--- config.mk ---
export PLATFORM = asap7
export DESIGN_NAME = uart_boot_ctrl
export DESIGN_NICKNAME = d
export VERILOG_FILES = /design/src/rtl/boot_pkg.sv /design/src/rtl/boot_wr_port_mux.sv /design/src/rtl/uart_boot_ctrl.sv
export SDC_FILE = /design/constraint.sdc
export NUM_CORES = 1
export LEC_CHECK = 0
export BUFFER_PORTS_ARGS = -buffer_cell BUFx2_ASAP7_75t_R
export CORE_ASPECT_RATIO = 1.5
export CORE_MARGIN = 1
export CORE_UTILIZATION = 34
export CORNER = TC
export DETAILED_ROUTE_END_ITERATION = 8
export PLACE_DENSITY = 0.6
export SYNTH_ARGS = -nofsm -noshare
export SYNTH_HDL_FRONTEND = slang
export SYNTH_SLANG_ARGS = --single-unit
--- constraint.sdc ---
# times in ps, capacitances in fF
create_clock -name clk -period 1000 [get_ports clk]
set_clock_uncertainty 20 [all_clocks]
set_input_delay 200 -clock clk [delete_from_list [all_inputs] [get_ports clk]]
set_output_delay 200 -clock clk [all_outputs]
set_load 2 [all_outputs]
--- src/rtl/boot_pkg.sv ---
// Shared definitions for the UART boot-load controller: FSM state encoding,
// the state that means "no load in progress", and default port widths.
package boot_pkg;

  localparam int unsigned ADDR_W_DEF = 32;
  localparam int unsigned DATA_W_DEF = 32;
  localparam int unsigned CNT_W_DEF  = 16;

  typedef enum logic [2:0] {
    ST_RUN   = 3'd0,
    ST_ARM   = 3'd1,
    ST_LOAD  = 3'd2,
    ST_FLUSH = 3'd3,
    ST_BOOT  = 3'd4
  } boot_state_t;

  // State in which the CPU owns the memory write port and the UART is held idle.
  localparam boot_state_t LOAD_IDLE_STATE = ST_RUN;

endpackage

--- src/rtl/boot_wr_port_mux.sv ---
// Memory write-port selector: the CPU request passes straight through unless
// the boot controller owns the port, in which case the controller's
// registered write is presented instead and the CPU request is dropped.
module boot_wr_port_mux #(
  parameter int unsigned ADDR_W = 32,
  parameter int unsigned DATA_W = 32
) (
  input  logic              own,
  input  logic              cpu_we,
  input  logic [ADDR_W-1:0] cpu_waddr,
  input  logic [DATA_W-1:0] cpu_wdata,
  input  logic              ctl_we,
  input  logic [ADDR_W-1:0] ctl_waddr,
  input  logic [DATA_W-1:0] ctl_wdata,
  output logic              mem_we,
  output logic [ADDR_W-1:0] mem_waddr,
  output logic [DATA_W-1:0] mem_wdata
);

  // Select the write source; purely combinational so RUN-mode writes see no latency.
  always_comb begin
    if (own) begin
      mem_we    = ctl_we;
      mem_waddr = ctl_waddr;
      mem_wdata = ctl_wdata;
    end else begin
      mem_we    = cpu_we;
      mem_waddr = cpu_waddr;
      mem_wdata = cpu_wdata;
    end
  end

endmodule

--- src/rtl/uart_boot_ctrl.sv ---
// Boot-load controller: keeps the UART idle while the CPU runs, arms it on a
// load request, writes each completed UART word into memory, and releases the
// CPU with a one-cycle reset pulse once the load is finished.
module uart_boot_ctrl
  import boot_pkg::*;
#(
  parameter int unsigned ADDR_W = ADDR_W_DEF,
  parameter int unsigned DATA_W = DATA_W_DEF,
  parameter int unsigned CNT_W  = CNT_W_DEF
) (
  input  logic              clk,
  input  logic              rst,
  input  logic              load_req,
  input  logic [DATA_W-1:0] uart_data,
  input  logic [ADDR_W-1:0] uart_addr,
  input  logic              uart_done,
  output logic              uart_rst,
  output logic              cpu_stall,
  output logic              cpu_rst,
  input  logic              cpu_we,
  input  logic [ADDR_W-1:0] cpu_waddr,
  input  logic [DATA_W-1:0] cpu_wdata,
  output logic              mem_we,
  output logic [ADDR_W-1:0] mem_waddr,
  output logic [DATA_W-1:0] mem_wdata,
  output logic [2:0]        state,
  output logic [CNT_W-1:0]  word_cnt
);

  localparam logic [ADDR_W-1:0] ADDR_ONE = ADDR_W'(1);
  localparam logic [CNT_W-1:0]  CNT_ONE  = CNT_W'(1);
  localparam logic [CNT_W-1:0]  CNT_MAX  = {CNT_W{1'b1}};

  boot_state_t       state_r;
  boot_state_t       state_next_s;
  logic              load_req_q_r;
  logic              load_edge_s;
  logic [ADDR_W-1:0] prev_addr_r;
  logic              addr_chg_s;
  logic              wr_en_s;
  logic              cnt_clr_s;
  logic              ctl_we_r;
  logic [ADDR_W-1:0] ctl_waddr_r;
  logic [DATA_W-1:0] ctl_wdata_r;
  logic [CNT_W-1:0]  word_cnt_r;
  logic              own_s;

  assign load_edge_s = load_req & ~load_req_q_r;
  assign addr_chg_s  = (uart_addr != prev_addr_r);
  assign own_s       = (state_r != LOAD_IDLE_STATE);

  // FSM state register.
  always_ff @(posedge clk) begin
    if (rst) begin
      state_r <= LOAD_IDLE_STATE;
    end else begin
      state_r <= state_next_s;
    end
  end

  // FSM next-state logic; an abort in ARM takes priority over a first word.
  always_comb begin
    state_next_s = state_r;
    case (state_r)
      ST_RUN: begin
        if (load_edge_s) state_next_s = ST_ARM;
        else             state_next_s = ST_RUN;
      end
      ST_ARM: begin
        if (load_edge_s)     state_next_s = ST_RUN;
        else if (addr_chg_s) state_next_s = ST_LOAD;
        else                 state_next_s = ST_ARM;
      end
      ST_LOAD: begin
        if (uart_done) state_next_s = ST_FLUSH;
        else           state_next_s = ST_LOAD;
      end
      ST_FLUSH: state_next_s = ST_BOOT;
      ST_BOOT:  state_next_s = ST_RUN;
      default:  state_next_s = LOAD_IDLE_STATE;
    endcase
  end

  // FSM output decode from the registered state.
  always_comb begin
    uart_rst  = 1'b1;
    cpu_stall = 1'b0;
    cpu_rst   = 1'b0;
    case (state_r)
      ST_RUN: begin
        uart_rst  = 1'b1;
        cpu_stall = 1'b0;
        cpu_rst   = 1'b0;
      end
      ST_ARM, ST_LOAD, ST_FLUSH: begin
        uart_rst  = 1'b0;
        cpu_stall = 1'b1;
        cpu_rst   = 1'b0;
      end
      ST_BOOT: begin
        uart_rst  = 1'b1;
        cpu_stall = 1'b1;
        cpu_rst   = 1'b1;
      end
      default: begin
        uart_rst  = 1'b1;
        cpu_stall = 1'b0;
        cpu_rst   = 1'b0;
      end
    endcase
  end

  // Decide whether this cycle's address change is a word to write and when to clear the count.
  always_comb begin
    wr_en_s   = 1'b0;
    cnt_clr_s = 1'b0;
    case (state_r)
      ST_RUN: begin
        wr_en_s   = 1'b0;
        cnt_clr_s = load_edge_s;
      end
      ST_ARM: begin
        wr_en_s   = addr_chg_s & ~load_edge_s;
        cnt_clr_s = load_edge_s;
      end
      ST_LOAD, ST_FLUSH: begin
        wr_en_s   = addr_chg_s;
        cnt_clr_s = 1'b0;
      end
      default: begin
        wr_en_s   = 1'b0;
        cnt_clr_s = 1'b0;
      end
    endcase
  end

  // Edge-detect and previous-address history, tracked every cycle.
  always_ff @(posedge clk) begin
    if (rst) begin
      load_req_q_r <= 1'b0;
      prev_addr_r  <= '0;
    end else begin
      load_req_q_r <= load_req;
      prev_addr_r  <= uart_addr;
    end
  end

  // Registered controller write: the completed word lives at the address just before uart_addr.
  always_ff @(posedge clk) begin
    if (rst) begin
      ctl_we_r    <= 1'b0;
      ctl_waddr_r <= '0;
      ctl_wdata_r <= '0;
    end else begin
      ctl_we_r <= wr_en_s;
      if (wr_en_s) begin
        ctl_waddr_r <= uart_addr - ADDR_ONE;
        ctl_wdata_r <= uart_data;
      end else begin
        ctl_waddr_r <= ctl_waddr_r;
        ctl_wdata_r <= ctl_wdata_r;
      end
    end
  end

  // Saturating count of words written in the current or last load.
  always_ff @(posedge clk) begin
    if (rst) begin
      word_cnt_r <= '0;
    end else if (cnt_clr_s) begin
      word_cnt_r <= '0;
    end else if (wr_en_s && (word_cnt_r != CNT_MAX)) begin
      word_cnt_r <= word_cnt_r + CNT_ONE;
    end else begin
      word_cnt_r <= word_cnt_r;
    end
  end

  assign state    = state_r;
  assign word_cnt = word_cnt_r;

  boot_wr_port_mux #(
    .ADDR_W (ADDR_W),
    .DATA_W (DATA_W)
  ) u_wr_mux (
    .own       (own_s),
    .cpu_we    (cpu_we),
    .cpu_waddr (cpu_waddr),
    .cpu_wdata (cpu_wdata),
    .ctl_we    (ctl_we_r),
    .ctl_waddr (ctl_waddr_r),
    .ctl_wdata (ctl_wdata_r),
    .mem_we    (mem_we),
    .mem_waddr (mem_waddr),
    .mem_wdata (mem_wdata)
  );

endmodule

### Word level (Yosys, flattened, before mapping)

Cells that the tools add are included.
W data, S select, Z words.

* register bits after elaboration: 117
* latch bits: 0
* RAM bits: 0
* memory bits (read-only): 0
* memories: 0

* $add $sub $neg: 2
* $mul: 0
* div/mod/pow operators: 0
* order comparisons: 0
* eq/ne operators: 6
* shift operators: 0
* muxes and demuxes: 13
* bitwise logic cells: 4
* reduce and logical (&&, ||, !) cells: 8

Operators by type and width (count)
* $mux W32: 2
* $ne A32 B32 Y1: 1
* $sub A32 B1 Y32 const B: 1
* $add A16 B1 Y16 const B: 1
* $ne A16 B16 Y1 const B: 1
* $pmux W3 S4: 1
* $mux W1: 7
* $eq A3 B2 Y1 const B: 2
* $reduce_or A2 Y1: 3
* $mux W2: 2
* $reduce_or A4 Y1: 1
* $eq A3 B1 Y1 const B: 1
* $eq A3 B3 Y1 const B: 1
* $logic_not A3 Y1: 1
* $reduce_bool A3 Y1: 1
* $reduce_or A3 Y1: 1
* $and A1 B1 Y1: 2
* $not A1 Y1: 2
* $pmux W1 S2: 1
* $logic_and A1 B1 Y1: 1

### Logic depth before layout (Yosys ltp)

Gate-level depths: netlist of run 1.

* depth after elaboration: 6
* gate-level depth with buffers: 10

### By module

A second synthesis of run 1 with hierarchy kept.

* cells, all modules: 746
* area total of the unflattened synthesis: 93.851 um^2

By module, submodules not included
* uart_boot_ctrl: times used 1, cells each 601, area an instance 80.321 um^2
* boot_wr_port_mux: times used 1, cells each 145, area an instance 13.530 um^2

### Worst setup path before layout of run 1

Ideal clock, no wire load.

* path type: input port to flip-flop
* from: input port uart_addr[6]
* to: register ctl_waddr_r[10]
* library setup time: 20.1 ps
* arrival time: 457.9 ps
* required time: 959.9 ps
* path slack: 502.0 ps
* stages: 9
* path buffers: 4
* cell sequence: BUFx3 > XOR2x2 > AND4x1 > AND4x1 > AO21x1 > BUFx6f > BUFx4f > BUFx2 > OA211x2

* longest elaborated chain between the ends: 3
* elaborated cells on any way between the ends: 4

RTL lines
* from (decl): RTL line uart_boot_ctrl.sv:15 `input logic [ADDR_W-1:0] uart_addr,`
* parallel branches: the longest is 3 deep, another holds $sub A32 B1 Y32
* to (signal assigned): RTL line uart_boot_ctrl.sv:157 `ctl_waddr_r <= uart_addr - ADDR_ONE;`
* to (signal assigned): RTL line uart_boot_ctrl.sv:160 `ctl_waddr_r <= ctl_waddr_r;`
* to (decl): RTL line uart_boot_ctrl.sv:43 `logic [ADDR_W-1:0] ctl_waddr_r;`

Several ways; the timed one is not identified.
A chain may end at the register's enable or synchronous reset.

### Worst setup path in the final report of run 1

* from: register state_r[2], in the netlist state[2]
* to: output port mem_wdata[2]

* longest elaborated chain between the ends: 2

RTL lines
* from (decl): RTL line uart_boot_ctrl.sv:34 `boot_state_t state_r;`
* from (signal assigned): RTL line uart_boot_ctrl.sv:57 `state_r <= state_next_s;`
* $reduce_bool A3 Y1: RTL line uart_boot_ctrl.sv:50 `assign own_s = (state_r != LOAD_IDLE_STATE);`
* $mux W32: RTL line boot_wr_port_mux.sv:22 `if (own) begin`
* to (decl): RTL line uart_boot_ctrl.sv:25 `output logic [DATA_W-1:0] mem_wdata,`

No other way between the ends.

==> qor.csv, run 1 <==
stage,metric,value,unit
clock_network,root buffer selected by CTS,BUFx4,
drt,drt first-iter violations,95,
logic_synthesis,sequential share of the synthesized area,38.3,%
min_path,hold-critical path depth,1,
finish,Ant. Diodes,0,
floorplan,num ports,220,
logic_synthesis,Yosys top cell by area,DFFHQNx1,
finish,area occupied by multi-input gates,50.0,sq um
power_and_ir_drop,Power Density,3870,nW/um^2
finish,Final #Nets,1004,
clock_network,setup bufs post-CTS,0,
power_and_ir_drop,P_leak,95.6,nW
floorplan,full die area,332,sq um
global_route,largest net degree at the start of global routing,109,
worst_setup_path,Reg2Reg Capture Point,ctl_wdata_r[18],
finish,P&R area growth vs syn,26.4,%
logic_synthesis,Mapped Cells,676,
logic_synthesis,count of cell types in the netlist,26,
sta,RSZ-0062 raised after global routing,no,
logic_synthesis,Yosys warnings,1,
clock_network,CTS resizes,0,
worst_setup_path,Crit path required time,780,ps
sta,maximum clock rate,1.43,GHz
logic_synthesis,Yosys top cell area share,38.3,%
worst_setup_path,CP Class,reg -> out,
sta,"Setup violations, final",0,
worst_setup_path,WP buf/inv,2,
global_route,number of global-route vias before repair,6286,
worst_setup_path,cell chain of the critical path,AND3x1 > BUFx6f > NOR2x1 > AO21x1 > BUFx2,
floorplan,Core Region,260,sq um
clock_network,CTS HTree Levels,4,
place,Final HPWL DP,1570,um
floorplan,Initial Util,34.3,%
global_route,total grt overflow,0,
min_path,WHS Endpoint,word_cnt[15],
drt,via count,6561,
worst_setup_path,crit start category,flop,
drt,routed wire length,2070,um
run,Max-Cap Viols,0,
sta,Final min period,697,ps
logic_synthesis,Syn Std Cell Area,89.1,sq um
drt,DRT antenna net count,0,
global_route,total global-route track usage,7.51,%
sta,fin crit share,69.7,%
sta,Slew headroom,17.9,%
clock_network,Clock Pin Slew Worst Setup and Hold Paths,16,ps
power_and_ir_drop,"IR drop worst, VDD",1120,uV
worst_setup_path,crit-path max cell delay,93,ps
drt,vias per cell,6.37,
min_path,Worst Min Path Start,word_cnt[15],
clock_network,CTS tree,done,
worst_setup_path,Crit-path slowest cell,AND3x1,
clock_network,CTS max path bufs,2,
logic_synthesis,Main synth FF type,DFFHQNx1,
clock_network,hold buffer count at cts,0,
sta,final slew viol count,0,
logic_synthesis,Synth Net Count,809,
worst_setup_path,reg2reg setup slack,563,ps
finish,layout cell share with drive strength beyond 1,48.8,%
clock_network,Num CTS Buffers,17,
worst_setup_path,worst-path maximum fanout,108,
finish,fill count,1338,
global_route,first-pass GRT wire length,3150,um
logic_synthesis,"count leader, synth",DFFHQNx1,
floorplan,height of the die,21.8,um
logic_synthesis,Post-Syn Area per Cell,0.132,sq um
worst_setup_path,crit path DAT,477,ps
clock_network,clock sink count,117,
drt,iteration count of the initial detailed-routing pass,4,
worst_setup_path,worst flop-to-flop path startpoint,prev_addr_r[17],
clock_network,Clock Latency Late Sink,84,ps
place,dpl cell area,106,sq um
floorplan,row cnt,73,
sta,Setup TNS,0,ps
drt,Routed wire per std cell,2.01,um
finish,Reg area,34.1,sq um
logic_synthesis,synth cell count leaders,"DFFHQNx1 (117), AO21x1 (76), NAND2x1 (75)",
finish,finished layout cell area,113,sq um
floorplan,Die Width,15.2,um
min_path,Worst Hold Class,reg -> reg,
sta,Slew @ Worst Pin,263,ps
worst_setup_path,Setup crit end kind,output port,
worst_setup_path,critical path's top delay family,simple AND/OR/NAND/NOR gates,
logic_synthesis,most area-consuming cells after synthesis,"DFFHQNx1 (38%), OA211x2 (8.8%), AO21x1 (7.5%), NAND2x1 (7.4%), NOR2x1 (6.6%)",
place,GP Congestion,0.550,
logic_synthesis,asr flop ratio synth,0,%
sta,Hold Fails Final Rpt,0,
worst_setup_path,Reg2Reg Depth,6,
logic_synthesis,Seq cells post-synth,117,
drt,DRC,0,
outcome,status,completed,
place,IO Port Bufs,219,
## cell usage in the layout, fill, tap and decap left out, drive strengths merged, types with 5 or more instances in the layout
cell type,instances
AND2,40
AND3,9
AND4,11
AO21,76
AOI21,9
BUF,244
DFFHQN,117
INV,36
NAND2,75
NOR2,67
OA211,67
OAI21,21
OR2,12
OR3,17
OR4,17
OR5,5
XNOR2,21
XOR2,33
## how the worst max path moves through the flow
| stage | from | endpoint | slack, ps | depth (start not counted) |
|---|---|---|---|---|
| 2_1_floorplan | uart_addr[6] | ctl_waddr_r[10] | 502 | 9 |
| 3_3_place_gp | state[2] | mem_waddr[4] | 405 | 5 |
| 3_5_place_dp | uart_addr[6] | word_cnt[11] | 401 | 8 |
| 4_1_cts | state[2] | mem_waddr[4] | 313 | 5 |
| 5_1_grt | state[2] | mem_wdata[12] | 275 | 5 |
| 6_report | state[2] | mem_wdata[2] | 303 | 5 |
## metal layers
layer	up-vias	routed length [um]	global-route usage (%)
M5	0	129	3.62
M6	0	0	0
M7	-	0	0
M3	343	984	15.0
M1	2700	-	-
M2	3401	766	15.0
M4	117	193	3.26
## kinds of logic after synthesis
family / after synthesis / share of synthesized area [%]
AOI/OAI and AO/OA: 176 / 20.6
DFF: 117 / 38.3
xor gates and xnor gates: 54 / 9.73
and+or+nand+nor: 255 / 25.8
buffers and inverters: 74 / 5.66
## per-stage QoR
step | total power (W) | utilization (%) | instances | setup slack, ps | hold slack, ps
floorplan | 0.000229 | - | 676 | 502 | 38.8
global placement | 0.000254 | 40.8 | 998 | 405 | 43.2
detailed placement | 0.000254 | 40.8 | 998 | 401 | 42.6
CTS | 0.000440 | 43.4 | 1030 | 313 | 42.8
global route | 0.000449 | 43.4 | 1030 | 275 | 45.4
finish | 0.000436 | 43.4 | 1030 | 303 | 41.9
## flip-flops by register name, summed over array words and instances, names as in the netlist
register / flops
ctl_we_r: 1
prev_addr_r: 32
load_req_q_r: 1
state: 3
word_cnt: 16
ctl_wdata_r: 32
ctl_waddr_r: 32
## report_power, final
part / switching [W] / internal (W) / leakage [nW]
clock: 0.0000698 / 0.000117 / 9.36
sequential: 0.00000778 / 0.000153 / 26.2
combinational: 0.0000424 / 0.0000465 / 60.0
## final cells by class
| type | instances | share of cell area (%) |
|---|---|---|
| Multi-Input combinational cell | 485 | 44.4 |
| Tap cell | 146 | 3.78 |
| Inverter | 27 | 1.06 |
| Sequential cell | 117 | 30.3 |
| Clock inverter | 11 | 1.41 |
| Clock buffer | 21 | 4.54 |
| Timing Repair Buffer | 223 | 14.6 |
Power figures use the tool's default switching activity.
==> run 2: changes to the inputs <==
Settings changed: PLACE_DENSITY 0.6 to 0.62.
Clock period 1000 ps to 570 ps, I/O delays scaled along.
==> run 2 against run 1 <==
Sequential power grew 76%. Critical path type unchanged. Register-to-register slack got worse by 370 ps. Clock-buffer cell count increased by 8. First-iteration DRC count increased by 43%. Cell count increased by 0.19%.
==> qor.csv, run 2 (synthesis gave the netlist of run 1 again) <==
stage,metric,value,unit
outcome,status,completed,
place,GP Congestion,0.533,
drt,via count,6573,
worst_setup_path,Setup crit end kind,output port,
global_route,largest net degree at the start of global routing,79,
clock_network,Num CTS Buffers,17,
run,Max-Cap Viols,0,
sta,RSZ-0062 raised after global routing,no,
sta,"Setup violations, final",0,
clock_network,root buffer selected by CTS,BUFx4,
finish,area occupied by multi-input gates,50.0,sq um
sta,Slew @ Worst Pin,155,ps
power_and_ir_drop,switching power total,0.000190,W
floorplan,Initial Util,34.3,%
finish,layout cell share with drive strength beyond 1,48.9,%
power_and_ir_drop,switching part of the total,25.4,%
drt,routed wire length,2080,um
global_route,total grt overflow,0,
drt,Routed wire per std cell,2.01,um
drt,DRC,0,
place,IO Port Bufs,219,
floorplan,full die area,332,sq um
power_and_ir_drop,total power,0.000748,W
clock_network,CTS tree,done,
worst_setup_path,critical path's top delay family,flip-flops,
drt,vias per cell,6.37,
sta,Final min period,496,ps
worst_setup_path,cell chain of the critical path,AND3x1 > BUFx6f > NOR2x1 > AO21x1 > BUFx2,
global_route,total global-route track usage,7.58,%
global_route,first-pass GRT wire length,3170,um
worst_setup_path,crit start category,flop,
finish,"most common cell after layout, fill and taps aside",BUFx2,
global_route,number of global-route vias before repair,6253,
sta,Hold Fails Final Rpt,0,
worst_setup_path,CP Class,reg -> out,
clock_network,clock sink count,117,
worst_setup_path,crit path DAT,362,ps
worst_setup_path,crit-path max cell delay,77,ps
drt,DRT antenna net count,0,
worst_setup_path,WP buf/inv,2,
clock_network,hold buffer count at cts,0,
floorplan,num ports,220,
finish,Ant. Diodes,0,
sta,Setup TNS,0,ps
finish,P&R area growth vs syn,26.0,%
power_and_ir_drop,"IR drop worst, VDD",2250,uV
worst_setup_path,Crit-path slowest cell,DFFHQNx1,
power_and_ir_drop,P_leak,95.6,nW
sta,maximum clock rate,2.02,GHz
min_path,Worst Hold Class,in -> reg,
finish,biggest regs,"ctl_waddr_r: 32 flops, ctl_wdata_r: 32 flops, prev_addr_r: 32 flops",
clock_network,setup bufs post-CTS,0,
finish,Final #Nets,1006,
place,Final HPWL DP,1590,um
worst_setup_path,worst-path maximum fanout,67,
drt,iteration count of the initial detailed-routing pass,3,
power_and_ir_drop,sequential share of power,37.8,%
sta,fin crit share,87.0,%
sta,final slew viol count,0,
sta,Slew headroom,51.5,%
power_and_ir_drop,Power Density,6660,nW/um^2
drt,drt first-iter violations,136,
worst_setup_path,Crit path required time,436,ps
floorplan,Core Region,260,sq um
power_and_ir_drop,Logic pwr share,20.9,%
finish,Reg area,34.1,sq um
clock_network,Clock Pin Slew Worst Setup and Hold Paths,15,ps
power_and_ir_drop,internal power,0.000558,W
floorplan,height of the die,21.8,um
clock_network,Clock Latency Late Sink,84,ps
finish,"commonest cells after routing, fill and taps aside","BUFx2 (223), DFFHQNx1 (117), AO21x1 (75), NAND2x1 (75)",
finish,fill count,1329,
floorplan,Die Width,15.2,um
floorplan,row cnt,73,
clock_network,CTS HTree Levels,4,
clock_network,CTS resizes,0,
clock_network,CTS max path bufs,2,
power_and_ir_drop,Clock power frac,41.3,%
==> run 2: cell types whose count changed in the layout (fill, tap and decap cells not counted) <==
cell / previous run / this run
CKINVDCx5p33: 1 / 0
BUFx10: 16 / 19
BUFx2: 219 / 223
CKINVDCx6p67: 1 / 0
BUFx24: 4 / 3
INVx5: 3 / 0
INVx6: 4 / 0
BUFx6f: 2 / 3
INVx3: 2 / 3
BUFx4f: 0 / 3
==> run 2: worst paths after layout <==
| kind | from | endpoint | slack [ps] | depth (start not counted) |
|---|---|---|---|---|
| max | state[2] | mem_waddr[9] | 74 | 5 |
| min | uart_addr[21] | prev_addr_r[21] | 38 | 2 |
| max reg2reg | word_cnt[0] | word_cnt[7] | 193 | 6 |
| min reg2reg | word_cnt[12] | word_cnt[12] | 43 | 1 |
==> run 2: power by group through the flow <==
stage          combinational, W  sequential, W  clock [W]
5_1_grt                0.000164       0.000283   0.000323
4_1_cts                0.000157       0.000283   0.000314
6_report               0.000156       0.000283   0.000309
3_5_place_dp           0.000157       0.000290          0
2_1_floorplan          0.000114       0.000288          0
3_3_place_gp           0.000157       0.000290          0
==> run 2: routing by layer <==
| layer | GRT usage, % | wire (um) | up-vias |
|---|---|---|---|
| M1 | - | - | 2702 |
| M2 | 15.2 | 768 | 3417 |
| M3 | 15.2 | 997 | 330 |
| M4 | 3.07 | 179 | 122 |
| M5 | 3.61 | 129 | 2 |
| M6 | 0 | 0 | 0 |
| M7 | 0 | 0 | - |
==> run 2: metrics by stage <==
stage	util [%]	cells	area (sq um)	setup WS (ps)	hold slack (ps)
2_1_floorplan	-	676	89.1	158	38.8
3_3_place_gp	40.9	1000	106	114	43.2
3_5_place_dp	40.9	1000	106	111	43.0
4_1_cts	43.2	1032	112	75.0	33.5
5_1_grt	43.2	1032	112	60.4	33.4
6_report	43.2	1032	112	74.3	37.6
==> run 2: layout make-up <==
| class | instances | area share (%) |
|---|---|---|
| well taps | 146 | 3.79 |
| inverters | 27 | 1.06 |
| flip-flops and latches | 117 | 30.4 |
| repair buffers | 225 | 14.9 |
| clock buffers | 29 | 5.10 |
| multi-input cells | 485 | 44.5 |
| clock inverters | 3 | 0.195 |
==> run 2: worst reg2reg max path, stage delays in order, from the launching register on <==
cell and delay (ps):
DFFHQNx1 73, OR5x1 60, OR5x1 70, NOR2x1 49
AOI21x1 42, NAND2x1 23, AND3x1 26
